--- src/rtl/dir_ctrl.sv ---
// Snake direction controller: per-button synchronize + debounce, priority turn request, committed direction.
// Define DIR_QUEUE_EN to buffer turns in a 2-entry queue drained on frame_tick; otherwise turns apply immediately.
module dir_db #(
  parameter int DEBOUNCE_CYCLES = 250000
) (
  input  logic clk,
  input  logic rst,
  input  logic btn,
  output logic clean
);
  localparam int CW = $clog2(DEBOUNCE_CYCLES) + 1;
  localparam logic [CW-1:0] LAST = CW'(DEBOUNCE_CYCLES - 1);

  logic [1:0]    sync;
  logic [CW-1:0] cnt;

  always_ff @(posedge clk or negedge rst) begin
    if (!rst) begin
      sync  <= '0;
      cnt   <= '0;
      clean <= 1'b0;
    end else begin
      sync <= {sync[0], btn};
      if (sync[1] == clean) cnt <= '0;
      else if (cnt == LAST) begin
        clean <= ~clean;
        cnt   <= '0;
      end else if (cnt != '1) cnt <= cnt + 1'b1;
    end
  end
endmodule

module dir_ctrl #(
  parameter int DEBOUNCE_CYCLES = 250000
) (
  input  logic       clk,
  input  logic       rst,
  input  logic [3:0] buttons,
  input  logic       frame_tick,
  input  logic       game_rst,
  output logic [1:0] dir,
  output logic [3:0] clean,
  output logic       press_evt
);
  localparam int NUM_LANES = 4;

  typedef struct packed {
    logic       vld;
    logic [1:0] d;
  } turn_req_t;

  logic [NUM_LANES-1:0] clean_d, rise;
  turn_req_t            req;
  logic [1:0]           dir_n;

  dir_db #(.DEBOUNCE_CYCLES(DEBOUNCE_CYCLES)) u_db [NUM_LANES-1:0] (
    .clk  (clk),
    .rst  (rst),
    .btn  (buttons),
    .clean(clean)
  );

  always_ff @(posedge clk or negedge rst) begin
    if (!rst) clean_d <= '0;
    else      clean_d <= clean;
  end

  assign rise      = clean & ~clean_d;
  assign press_evt = |rise;

  // Button bits map to direction codes: left=0, right=1, up=2, down=3; left wins.
  always_comb begin
    req.vld = |rise;
    if (rise[1])      req.d = 2'd0;
    else if (rise[0]) req.d = 2'd1;
    else if (rise[2]) req.d = 2'd2;
    else              req.d = 2'd3;
  end

`ifdef DIR_QUEUE_EN
  logic [1:0][1:0] q, q_n;
  logic [1:0]      qcnt, qcnt_n;
  logic [1:0]      ref_dir;

  // Pop first, then check the request against the post-pop tail (or new dir).
  always_comb begin
    dir_n   = dir;
    q_n     = q;
    qcnt_n  = qcnt;
    ref_dir = dir;
    if (frame_tick && qcnt != 2'd0) begin
      dir_n  = q[0];
      q_n[0] = q[1];
      qcnt_n = qcnt - 2'd1;
    end
    if (qcnt_n == 2'd2)      ref_dir = q_n[1];
    else if (qcnt_n == 2'd1) ref_dir = q_n[0];
    else                     ref_dir = dir_n;
    // Same axis means equal or opposite: both are dropped.
    if (req.vld && req.d[1] != ref_dir[1] && qcnt_n != 2'd2) begin
      q_n[qcnt_n[0]] = req.d;
      qcnt_n         = qcnt_n + 2'd1;
    end
    if (game_rst) begin
      dir_n  = 2'd0;
      qcnt_n = 2'd0;
    end
  end

  always_ff @(posedge clk or negedge rst) begin
    if (!rst) begin
      dir  <= 2'd0;
      q    <= '0;
      qcnt <= 2'd0;
    end else begin
      dir  <= dir_n;
      q    <= q_n;
      qcnt <= qcnt_n;
    end
  end
`else
  logic unused_tick;
  assign unused_tick = frame_tick;

  always_comb begin
    dir_n = dir;
    if (req.vld && req.d[1] != dir[1]) dir_n = req.d;
    if (game_rst) dir_n = 2'd0;
  end

  always_ff @(posedge clk or negedge rst) begin
    if (!rst) dir <= 2'd0;
    else      dir <= dir_n;
  end
`endif
endmodule

--- config.mk ---
export PLATFORM = asap7
export DESIGN_NAME = dir_ctrl
export DESIGN_NICKNAME = d
export VERILOG_FILES = /design/src/rtl/dir_ctrl.sv
export SDC_FILE = /design/constraint.sdc
export NUM_CORES = 1
export LEC_CHECK = 0
export CAP_MARGIN = 15
export CORE_MARGIN = 2.5
export CORE_UTILIZATION = 50
export CORNER = BC
export DETAILED_ROUTE_END_ITERATION = 12
export DONT_BUFFER_PORTS = 1
export PLACE_DENSITY = 0.7
export SLEW_MARGIN = 10
export SYNTH_ARGS = -nofsm -noshare
export SYNTH_HDL_FRONTEND = slang
export SYNTH_SLANG_ARGS = --single-unit
--- constraint.sdc ---
# times in ps, capacitances in fF
create_clock -name clk -period 370 [get_ports clk]
set_input_delay 92.5 -clock clk [delete_from_list [all_inputs] [get_ports clk]]
set_output_delay 92.5 -clock clk [all_outputs]
set_load 5 [all_outputs]
==> metrics.txt, run 1 <==
Synth top area share 0.497; critical path launch point type flip-flop; H-tree levels 3; Core Region 139 um2; Area after DPL 77.1 um2; M2 Routed Length 434 um; fin. max-slew vios 0; Starting Density 0.518; CTS Root Cell BUFx4; final setup vio count 0; fraction of layout cells with a size suffix above 1 0.241; Tightest Pin Transition 115 ps; Distinct cells, synth 35; 1st-pass router iterations 3; CP max stage delay 53 ps; setup slack, reg-to-reg 124 ps; final setup margin 67.7 ps; CTS Buffer Depth 2; outcome finished, final reports clean; Worst-Skew Late Latency 50 ps; nets@finish 555; vias 4490; # diodes 0; DRT iter0 DRCs 126; Wirelength per Cell 1.76 um; fin crit period 302 ps; Max Cap Viol 0; Post-Synthesis Cell Area 71.8 um2; CP endpoint kind output port; synth top area cells DFFASRHQNx1, OA211x2, OAI21x1, OR3x1, OR2x2; Leakage 0.0359 uW; PortBufs 0; post-placement setup slack 119 ps; critical path class flip-flop to output port; Worst R2R Start u_db[1].cnt[8]$_DFFE_PN0P_; Area growth, synth to finish 10.2%; total grt overflow 0; Top FF cell, synth DFFASRHQNx1; Synth Register Bits 94; CP required 278 ps; hold_buf cts 0; io pins 15; gate count of the mapped netlist 457; vias in the first global route 4153; CP max-delay cell DFFASRHQNx1; vias per inst 7.04; CTS tree done; final instance area 79.1 um2; Synth area leader DFFASRHQNx1; clock skew 4.43 ps; Synth Area per Inst 0.157 um2; first-pass GRT wire length 1890 um; crit-path max FO 4; largest net degree at the start of global routing 95; M3 Wirelength 570 um; # resized after CTS 0; final antenna-violating net count 0; GP Congestion 0.498; Final period util 0.817; Final Routed Wirelength 1120 um; TritonCTS buffer count 9; HP Class primary input to async pin; highest clock rate 3310 MHz; total power 501 uW; CTS Sinks 94; # DRC 0; DP Wirelength 794 um; die width 17.0 um; final setup TNS 0 ps; number of setup buffers added after CTS 0; Pwr Density 6330 nW/um2; GRT Overall Usage 0.0490; final-report hold violation count 0; Synth Warn # 1; WP data arrival 210 ps; Seq/Total Area, Yosys 0.497; DIE AREA 288 um2; M4 wire len 93 um; Clock transition at path regs 23 ps; asr flop ratio synth 1.00; Die H 17.0 um; unrepaired setup endpoints after global routing no; row count 43; worst flop-to-flop path endpoint u_db[1].cnt[2]$_DFFE_PN0P_; IR drop worst, VDD 2260 uV; Worst R2R Path Depth 5; sequence of cells on the critical path INVx1 > AO22x1 > AO221x1; Slew headroom 0.641
[flip-flops by register name, summed over array words and instances (netlist names)]
name and count:
dir 2, u_db.clean 4, u_db.sync 8, u_db.cnt 76, clean_d 4
[layout make-up]
cell class / count / area [um2]
inverter: 37 / 1.62
tap: 86 / 2.51
tie: 94 / 4.11
clock buffer: 11 / 1.39
multi-input combinational: 311 / 33.2
sequential: 94 / 35.6
clock inverter: 5 / 0.656
fill: 713 / 59.4
[cells in the mapped netlist, types with 9 or more instances]
library cell and instances:
AO21x1 16, BUFx2 9, XOR2x2 13, OAI21x1 27, OA21x2 15, DFFASRHQNx1 94, OR2x2 26, XNOR2x2 14
OR3x1 34, NOR2x1 19, AND2x2 15, AND3x1 22, OA211x2 28, INVx1 37, OR4x1 21, NAND2x1 21
[cells by family (layout without fill, tap and decap cells)]
group,Yosys count,in the layout,share of synthesized area
buffers and inverters,51,53,0.0402
other,1,94,0.000610
AND/OR/NAND/NOR,185,185,0.247
XOR/XNOR,27,27,0.0603
AO/OA/AOI/OAI,99,99,0.155
flip-flops,94,94,0.497
[worst max path at each step]
stage                          startpoint                           to  slack, ps
6_report        u_db[1].clean$_DFFE_PN0P_                    press_evt         68
5_1_grt         u_db[1].clean$_DFFE_PN0P_                    press_evt         56
4_1_cts         u_db[1].clean$_DFFE_PN0P_                    press_evt         62
3_5_place_dp    u_db[1].clean$_DFFE_PN0P_                    press_evt        119
3_3_place_gp    u_db[1].clean$_DFFE_PN0P_                    press_evt        120
2_1_floorplan  u_db[1].cnt[0]$_DFFE_PN0P_  u_db[1].cnt[17]$_DFFE_PN0P_        147
[critical path, delay by kind of cell, from the launching register on]
| kind | cells | cell delay, ps |
|---|---|---|
| buffers and inverters | 1 | 30 |
| AOI/OAI and AO/OA | 2 | 75 |
| DFF | 1 | 53 |
[cell usage in the layout, fill, tap and decap left out, drive strengths merged, types with 2 or more instances in the layout]
cell type / count
DFFASRHQN: 94
TIEHI: 94
INV: 41
OR3: 34
OA211: 28
OAI21: 27
OR2: 26
AND3: 23
OR4: 21
NAND2: 21
NOR2: 20
AO21: 17
OA21: 15
AND2: 15
XNOR2: 14
XOR2: 13
BUF: 11
AND4: 8
NOR3: 8
AOI21: 6
OR5: 5
AND5: 3
AOI211: 2
[metrics by stage]
step	std cells	util	hold WS, ps
2_1_floorplan	550	-	30.8
3_3_place_gp	622	0.556	31.1
3_5_place_dp	622	0.556	31.3
4_1_cts	638	0.571	23.6
5_1_grt	638	0.571	19.7
6_report	638	0.571	26.5
[power by group]
part | switching [uW] | total, uW | internal (uW)
logic | 18.4 | 26.7 | 8.28
registers | 6.45 | 231 | 225
clock network | 138 | 243 | 104
total | 163 | 501 | 337
[metal layers]
layer	GRT usage	up-vias	share of wire
M2	0.107	2590	0.39
M4	0.0169	22	0.083
M3	0.0982	189	0.51
M7	0	-	0
M6	0	0	0
M1	-	1689	-
M5	0.0168	0	0.021
No activity file was read; power rests on OpenSTA's default activity.
==> run 2: changes to the inputs <==
--- a/config.mk
+++ b/config.mk
@@ -11,7 +11,7 @@
 export CORNER = BC
 export DETAILED_ROUTE_END_ITERATION = 12
 export DONT_BUFFER_PORTS = 1
-export PLACE_DENSITY = 0.7
+export PLACE_DENSITY = 0.72
 export SLEW_MARGIN = 10
 export SYNTH_ARGS = -nofsm -noshare
 export SYNTH_HDL_FRONTEND = slang
==> constraint.sdc (replaced) <==
# times in ps, capacitances in fF
create_clock -name clk -period 250 [get_ports clk]
set_input_delay 62.5 -clock clk [delete_from_list [all_inputs] [get_ports clk]]
set_output_delay 62.5 -clock clk [all_outputs]
set_load 5 [all_outputs]
==> run 2 against run 1 <==
Effect of this change: clock skew decreased by 0.51 ps; utilization rose by 0.84 points; setup slack got worse by 59 ps; combinational power grew 77%; sequential share of layout area down 0.65 points; non-clock buffer count is 21 higher; register-to-register slack lost 100 ps; sequential power up 48%; die area is the same.
==> metrics.txt, run 2 (synthesis gave the netlist of run 1 again) <==
outcome finished, final reports clean; HP Class primary input to async pin; 1st-pass router iterations 4 (+1); sequence of cells on the critical path INVx1 > AO22x1 > AO221x2; Final Util 0.579 (+0.00842); PortBufs 0 (unchanged); Leakage 0.0377 uW (+4.8%); nets@finish 576 (+3.8%); CTS Root Cell BUFx4; vias 4580 (+2.0%); vias in the first global route 4274 (+2.9%); Slew headroom 0.612 (-0.0283); final antenna-violating net count 0 (unchanged); final setup margin 8.99 ps (-58.7 ps); Largest regs u_db.cnt (76), u_db.sync (8); CTS Buffer Depth 2 (unchanged); GP Congestion 0.492 (-1.1%); Core Region 139 um2 (unchanged); CTS tree done; highest clock rate 4150 MHz; total power 694 uW (+39%); Final period util 0.964; vias per inst 6.95 (-1.2%); final setup vio count 0 (unchanged); final instance area 80.3 um2 (+1.5%); CP endpoint kind output port; IR drop worst, VDD 3310 uV (+46%); Worst-Skew Late Latency 49 ps (about the same); post-placement setup slack 25.5 ps (-93.4 ps); Die H 17.0 um (unchanged); Final Routed Wirelength 1170 um (+4.3%); # diodes 0 (unchanged); Wirelength per Cell 1.78 um (+0.95%); GRT Overall Usage 0.0512 (+0.00221); Clock transition at path regs 22 ps (about the same); DRT iter0 DRCs 131 (+4.0%); DIE AREA 288 um2 (unchanged); busiest grt layer M2; M3 Use GR 0.102 (+0.00366); Max Cap Viol 0 (unchanged); CTS Sinks 94 (unchanged); fin. max-slew vios 0 (unchanged); M2 GRT Util 0.112 (+0.00487); Area after DPL 78.2 um2 (+1.5%); critical path launch point type flip-flop; unrepaired setup endpoints after global routing no; M4 usage 0.0194 (+0.00247); max reg flops 76 (unchanged); most frequent cells in the layout DFFASRHQNx1, TIEHIx1, INVx1, OR3x1, OA211x2; io pins 15 (unchanged); DP Wirelength 817 um (+2.9%); critical path class flip-flop to output port; TritonCTS buffer count 9 (unchanged); first-pass GRT wire length 1970 um (+3.7%); largest net degree at the start of global routing 62 (-35%); Starting Density 0.518 (unchanged); crit-path max FO 4 (unchanged); Area growth, synth to finish 11.9%; Largest Register u_db.cnt; Tightest Pin Transition 124 ps (+9.06 ps); CP max stage delay 51 ps (-3 ps); final setup TNS 0 ps (unchanged); clock skew 3.92 ps (-0.514 ps); total grt overflow 0 (unchanged); die width 17.0 um (unchanged); Pwr Density 8650 nW/um2 (+37%); final-report hold violation count 0 (unchanged); WP data arrival 179 ps (-31 ps); CP max-delay cell DFFASRHQNx1; H-tree levels 3 (unchanged); row count 43 (unchanged); CP required 188 ps (-90 ps); fraction of layout cells with a size suffix above 1 0.271 (+0.0296); fin crit period 241 ps; # DRC 0 (unchanged)
[run 2: worst max-delay path, delay by kind of cell (launching register included)]
| family | cells | cell delay [ps] |
|---|---|---|
| AO/OA/AOI/OAI | 2 | 66 |
| buffers and inverters | 1 | 11 |
| flip-flops | 1 | 51 |
[run 2: per-stage QoR]
stage,hold WS (ps),std cells
floorplan,30.8,550
CTS,0.433,658
global route,1.73,659
global placement,31.1,635
detailed placement,31.2,635
finish,2.56,659
[run 2: repair_timing]
| action | in CTS | in global routing |
|---|---|---|
| endpoints found under the setup margin | 0 | 1 |
| setup buffers | 0 | 1 |
| resized for setup | 0 | 1 |
| hold endpoints to repair | 32 | 0 |
| hold buffers | 7 | 0 |
[run 2: report_power, final]
part           internal (uW)  switching, uW  total, uW
registers                333           8.93        342
clock network            114            191        305
logic                   14.7           32.5       47.2
[run 2: layout make-up]
cell class	count	area [um2]
Timing Repair Buffer	21	1.74
Tie cell	94	4.11
Sequential cell	94	35.6
Tap cell	86	2.51
Fill cell	698	58.3
Multi-Input combinational cell	311	33.2
Inverter	37	1.62
Clock inverter	3	0.248
Clock buffer	13	1.21
[run 2: worst paths after layout]
kind | from | endpoint | slack [ps] | cells after the start
max | u_db[0].clean$_DFFE_PN0P_ | press_evt | 9 | 3
min | rst | u_db[2].cnt[3]$_DFFE_PN0P_ | 3 | 0
max reg2reg | u_db[2].cnt[8]$_DFFE_PN0P_ | u_db[2].cnt[14]$_DFFE_PN0P_ | 20 | 5
min reg2reg | u_db[0].sync[0]$_DFF_PN0_ | u_db[0].sync[1]$_DFF_PN0_ | 29 | 1
max in group asynchronous | rst | u_db[1].cnt[7]$_DFFE_PN0P_ | 190 | 1
min in group clk | game_rst | dir[1]$_DFFE_PN0P_ | 5 | 1
[run 2: metal layers]
layer  up-vias  wire length [um]
M3         174               606
M2        2655               446
M5           0                28
M7           -                 0
M1        1731                 -
M4          20                90
M6           0                 0
==> run 3: changes to the inputs <==
--- a/config.mk
+++ b/config.mk
@@ -11,7 +11,7 @@
 export CORNER = BC
 export DETAILED_ROUTE_END_ITERATION = 12
 export DONT_BUFFER_PORTS = 1
-export PLACE_DENSITY = 0.72
+export PLACE_DENSITY = 0.8
 export SLEW_MARGIN = 10
 export SYNTH_ARGS = -nofsm -noshare
 export SYNTH_HDL_FRONTEND = slang
==> run 3 against run 2 <==
Effect of this change: critical path depth unchanged; final area grew 0.47%; clock skew shrank 0.20 ps; sequential power hardly changed; clock-buffer cell count increased by 2; global-route usage about the same; via count is 0.17% lower.
==> metrics.txt, run 3 (synthesis gave the netlist of run 1 again) <==
critical path launch point type flip-flop; crit-path max FO 4 (unchanged); final setup TNS 0 ps (unchanged); DRT iter0 DRCs 207 (+58%); first-pass GRT wire length 1980 um (+0.56%); Leakage 0.0381 uW (+1.1%); CTS Root Cell BUFx4; io pins 15 (unchanged); setup slack, reg-to-reg 14 ps (-6 ps); critical path depth in cells 3 (unchanged); IR drop worst, VDD 3760 uV (+13%); DP Wirelength 840 um (+2.7%); GRT Overall Usage 0.0511 (-0.0000571); nets@finish 573 (-0.52%); vias in the first global route 4251 (-0.54%); Worst R2R Path Depth 5 (unchanged); final-report hold violation count 0 (unchanged); Largest Register u_db.cnt; largest net degree at the start of global routing 50 (-19%); WP data arrival 176 ps (-3 ps); fraction of layout cells with a size suffix above 1 0.268 (-0.00209); worst flop-to-flop path endpoint u_db[1].cnt[2]$_DFFE_PN0P_; Area growth, synth to finish 12.4%; critical path class flip-flop to output port; die width 17.0 um (unchanged); # DRC 0 (unchanged); Clock transition at path regs 20 ps (-2 ps); Slew headroom 0.616 (+0.00389); vias 4572 (-0.17%); Tightest Pin Transition 123 ps (-1.25 ps); vias per inst 6.97 (+0.28%); CP required 188 ps (about the same); delay-heaviest family, CP compound AO/OA/AOI/OAI gates; outcome finished, final reports clean; total grt overflow 0 (unchanged); CTS Sinks 94 (unchanged); fin crit period 238 ps (-2.82 ps); Pwr Density 9650 nW/um2 (+12%); Core Region 139 um2 (unchanged); row count 43 (unchanged); CP max stage delay 52 ps (+2 ps); most frequent cells in the layout DFFASRHQNx1, TIEHIx1, INVx1, OR3x1, OA211x2; H-tree levels 3 (unchanged); worst path buffer plus inverter count 1 (unchanged); max reg flops 76 (unchanged); Wirelength per Cell 1.79 um (+0.54%); unrepaired setup endpoints after global routing no; sequence of cells on the critical path INVx1 > AO22x2 > AO221x2; Worst R2R Start u_db[1].cnt[10]$_DFFE_PN0P_; PortBufs 0 (unchanged); Die H 17.0 um (unchanged); 1st-pass router iterations 4 (unchanged); fin. max-slew vios 0 (unchanged); Max Cap Viol 0 (unchanged); highest clock rate 4200 MHz (+1.2%); Worst-Skew Late Latency 49 ps (about the same); TritonCTS buffer count 9 (unchanged); Starting Density 0.518 (unchanged); DIE AREA 288 um2 (unchanged); Final Routed Wirelength 1170 um (about the same); CTS tree done; Largest regs u_db.cnt (76), u_db.sync (8); Final period util 0.953 (-0.0113); CP endpoint kind output port; GP Congestion 0.501 (+1.7%); HP Class primary input to async pin; # diodes 0 (unchanged); final setup vio count 0 (unchanged); total power 778 uW (+12%); CTS Buffer Depth 2 (unchanged); CP max-delay cell DFFASRHQNx1; clock skew 3.72 ps (-0.196 ps); final antenna-violating net count 0 (unchanged)
-- run 3: changes by cell type in the layout (fill, tap and decap cells not counted), sizes merged --
cell and change:
BUF -1, INV -2
-- run 3: power breakdown --
group | switching, uW | internal (uW) | total, uW
Combinational | 34.0 | 14.4 | 48.4
Sequential | 8.80 | 333 | 342
Clock | 187 | 201 | 388
Total | 230 | 549 | 778
-- run 3: what timing repair did --
action,in CTS,in global routing
endpoints found under the hold margin,42,0
hold buffers,6,0
endpoints found under the setup margin,0,1
setup buffers,0,1
resized for setup,0,2
-- run 3: how the worst max path moves through the flow --
stage                                     start                     endpoint  slack (ps)
global route          u_db[1].clean$_DFFE_PN0P_                    press_evt           4
CTS                   u_db[1].clean$_DFFE_PN0P_                    press_evt        0.04
finish                u_db[1].clean$_DFFE_PN0P_                    press_evt          12
floorplan            u_db[1].cnt[0]$_DFFE_PN0P_  u_db[1].cnt[17]$_DFFE_PN0P_          27
detailed placement  u_db[1].cnt[10]$_DFFE_PN0P_   u_db[1].cnt[2]$_DFFE_PN0P_          18
global placement    u_db[1].cnt[10]$_DFFE_PN0P_   u_db[1].cnt[2]$_DFFE_PN0P_          21
-- run 3: layout make-up --
| type | instances | area, um2 |
|---|---|---|
| clock inverters | 1 | 0.0875 |
| multi-input cells | 311 | 33.2 |
| flip-flops and latches | 94 | 35.6 |
| well taps | 86 | 2.51 |
| tie cells | 94 | 4.11 |
| inverters | 37 | 1.62 |
| fillers | 664 | 57.9 |
| repair buffers | 18 | 1.49 |
| clock buffers | 15 | 1.98 |
-- run 3: worst reg2reg max path, delay by kind of cell, from the launching register on --
family	cells	stage delay (ps)
AND/OR/NAND/NOR	5	172
flip-flops	1	53
-- run 3: layer usage --
layer	wire length [um]	up-vias	global-route usage
M7	0	-	0
M4	86	19	0.0152
M6	0	0	0
M5	26	0	0.0154
M2	445	2630	0.112
M1	-	1725	-
M3	613	198	0.105
-- run 3: through the flow --
step | worst slack (ps) | util | cell area [um2] | cells | hold WS, ps
finish | 11.8 | 0.582 | 80.7 | 656 | 2.85
global route | 3.58 | 0.582 | 80.7 | 656 | 1.71
floorplan | 27.1 | - | 75.8 | 550 | 30.8
global placement | 20.5 | 0.563 | 78.0 | 633 | 31.1
CTS | 0.0367 | 0.581 | 80.5 | 655 | 0.220
detailed placement | 17.8 | 0.563 | 78.0 | 633 | 31.3
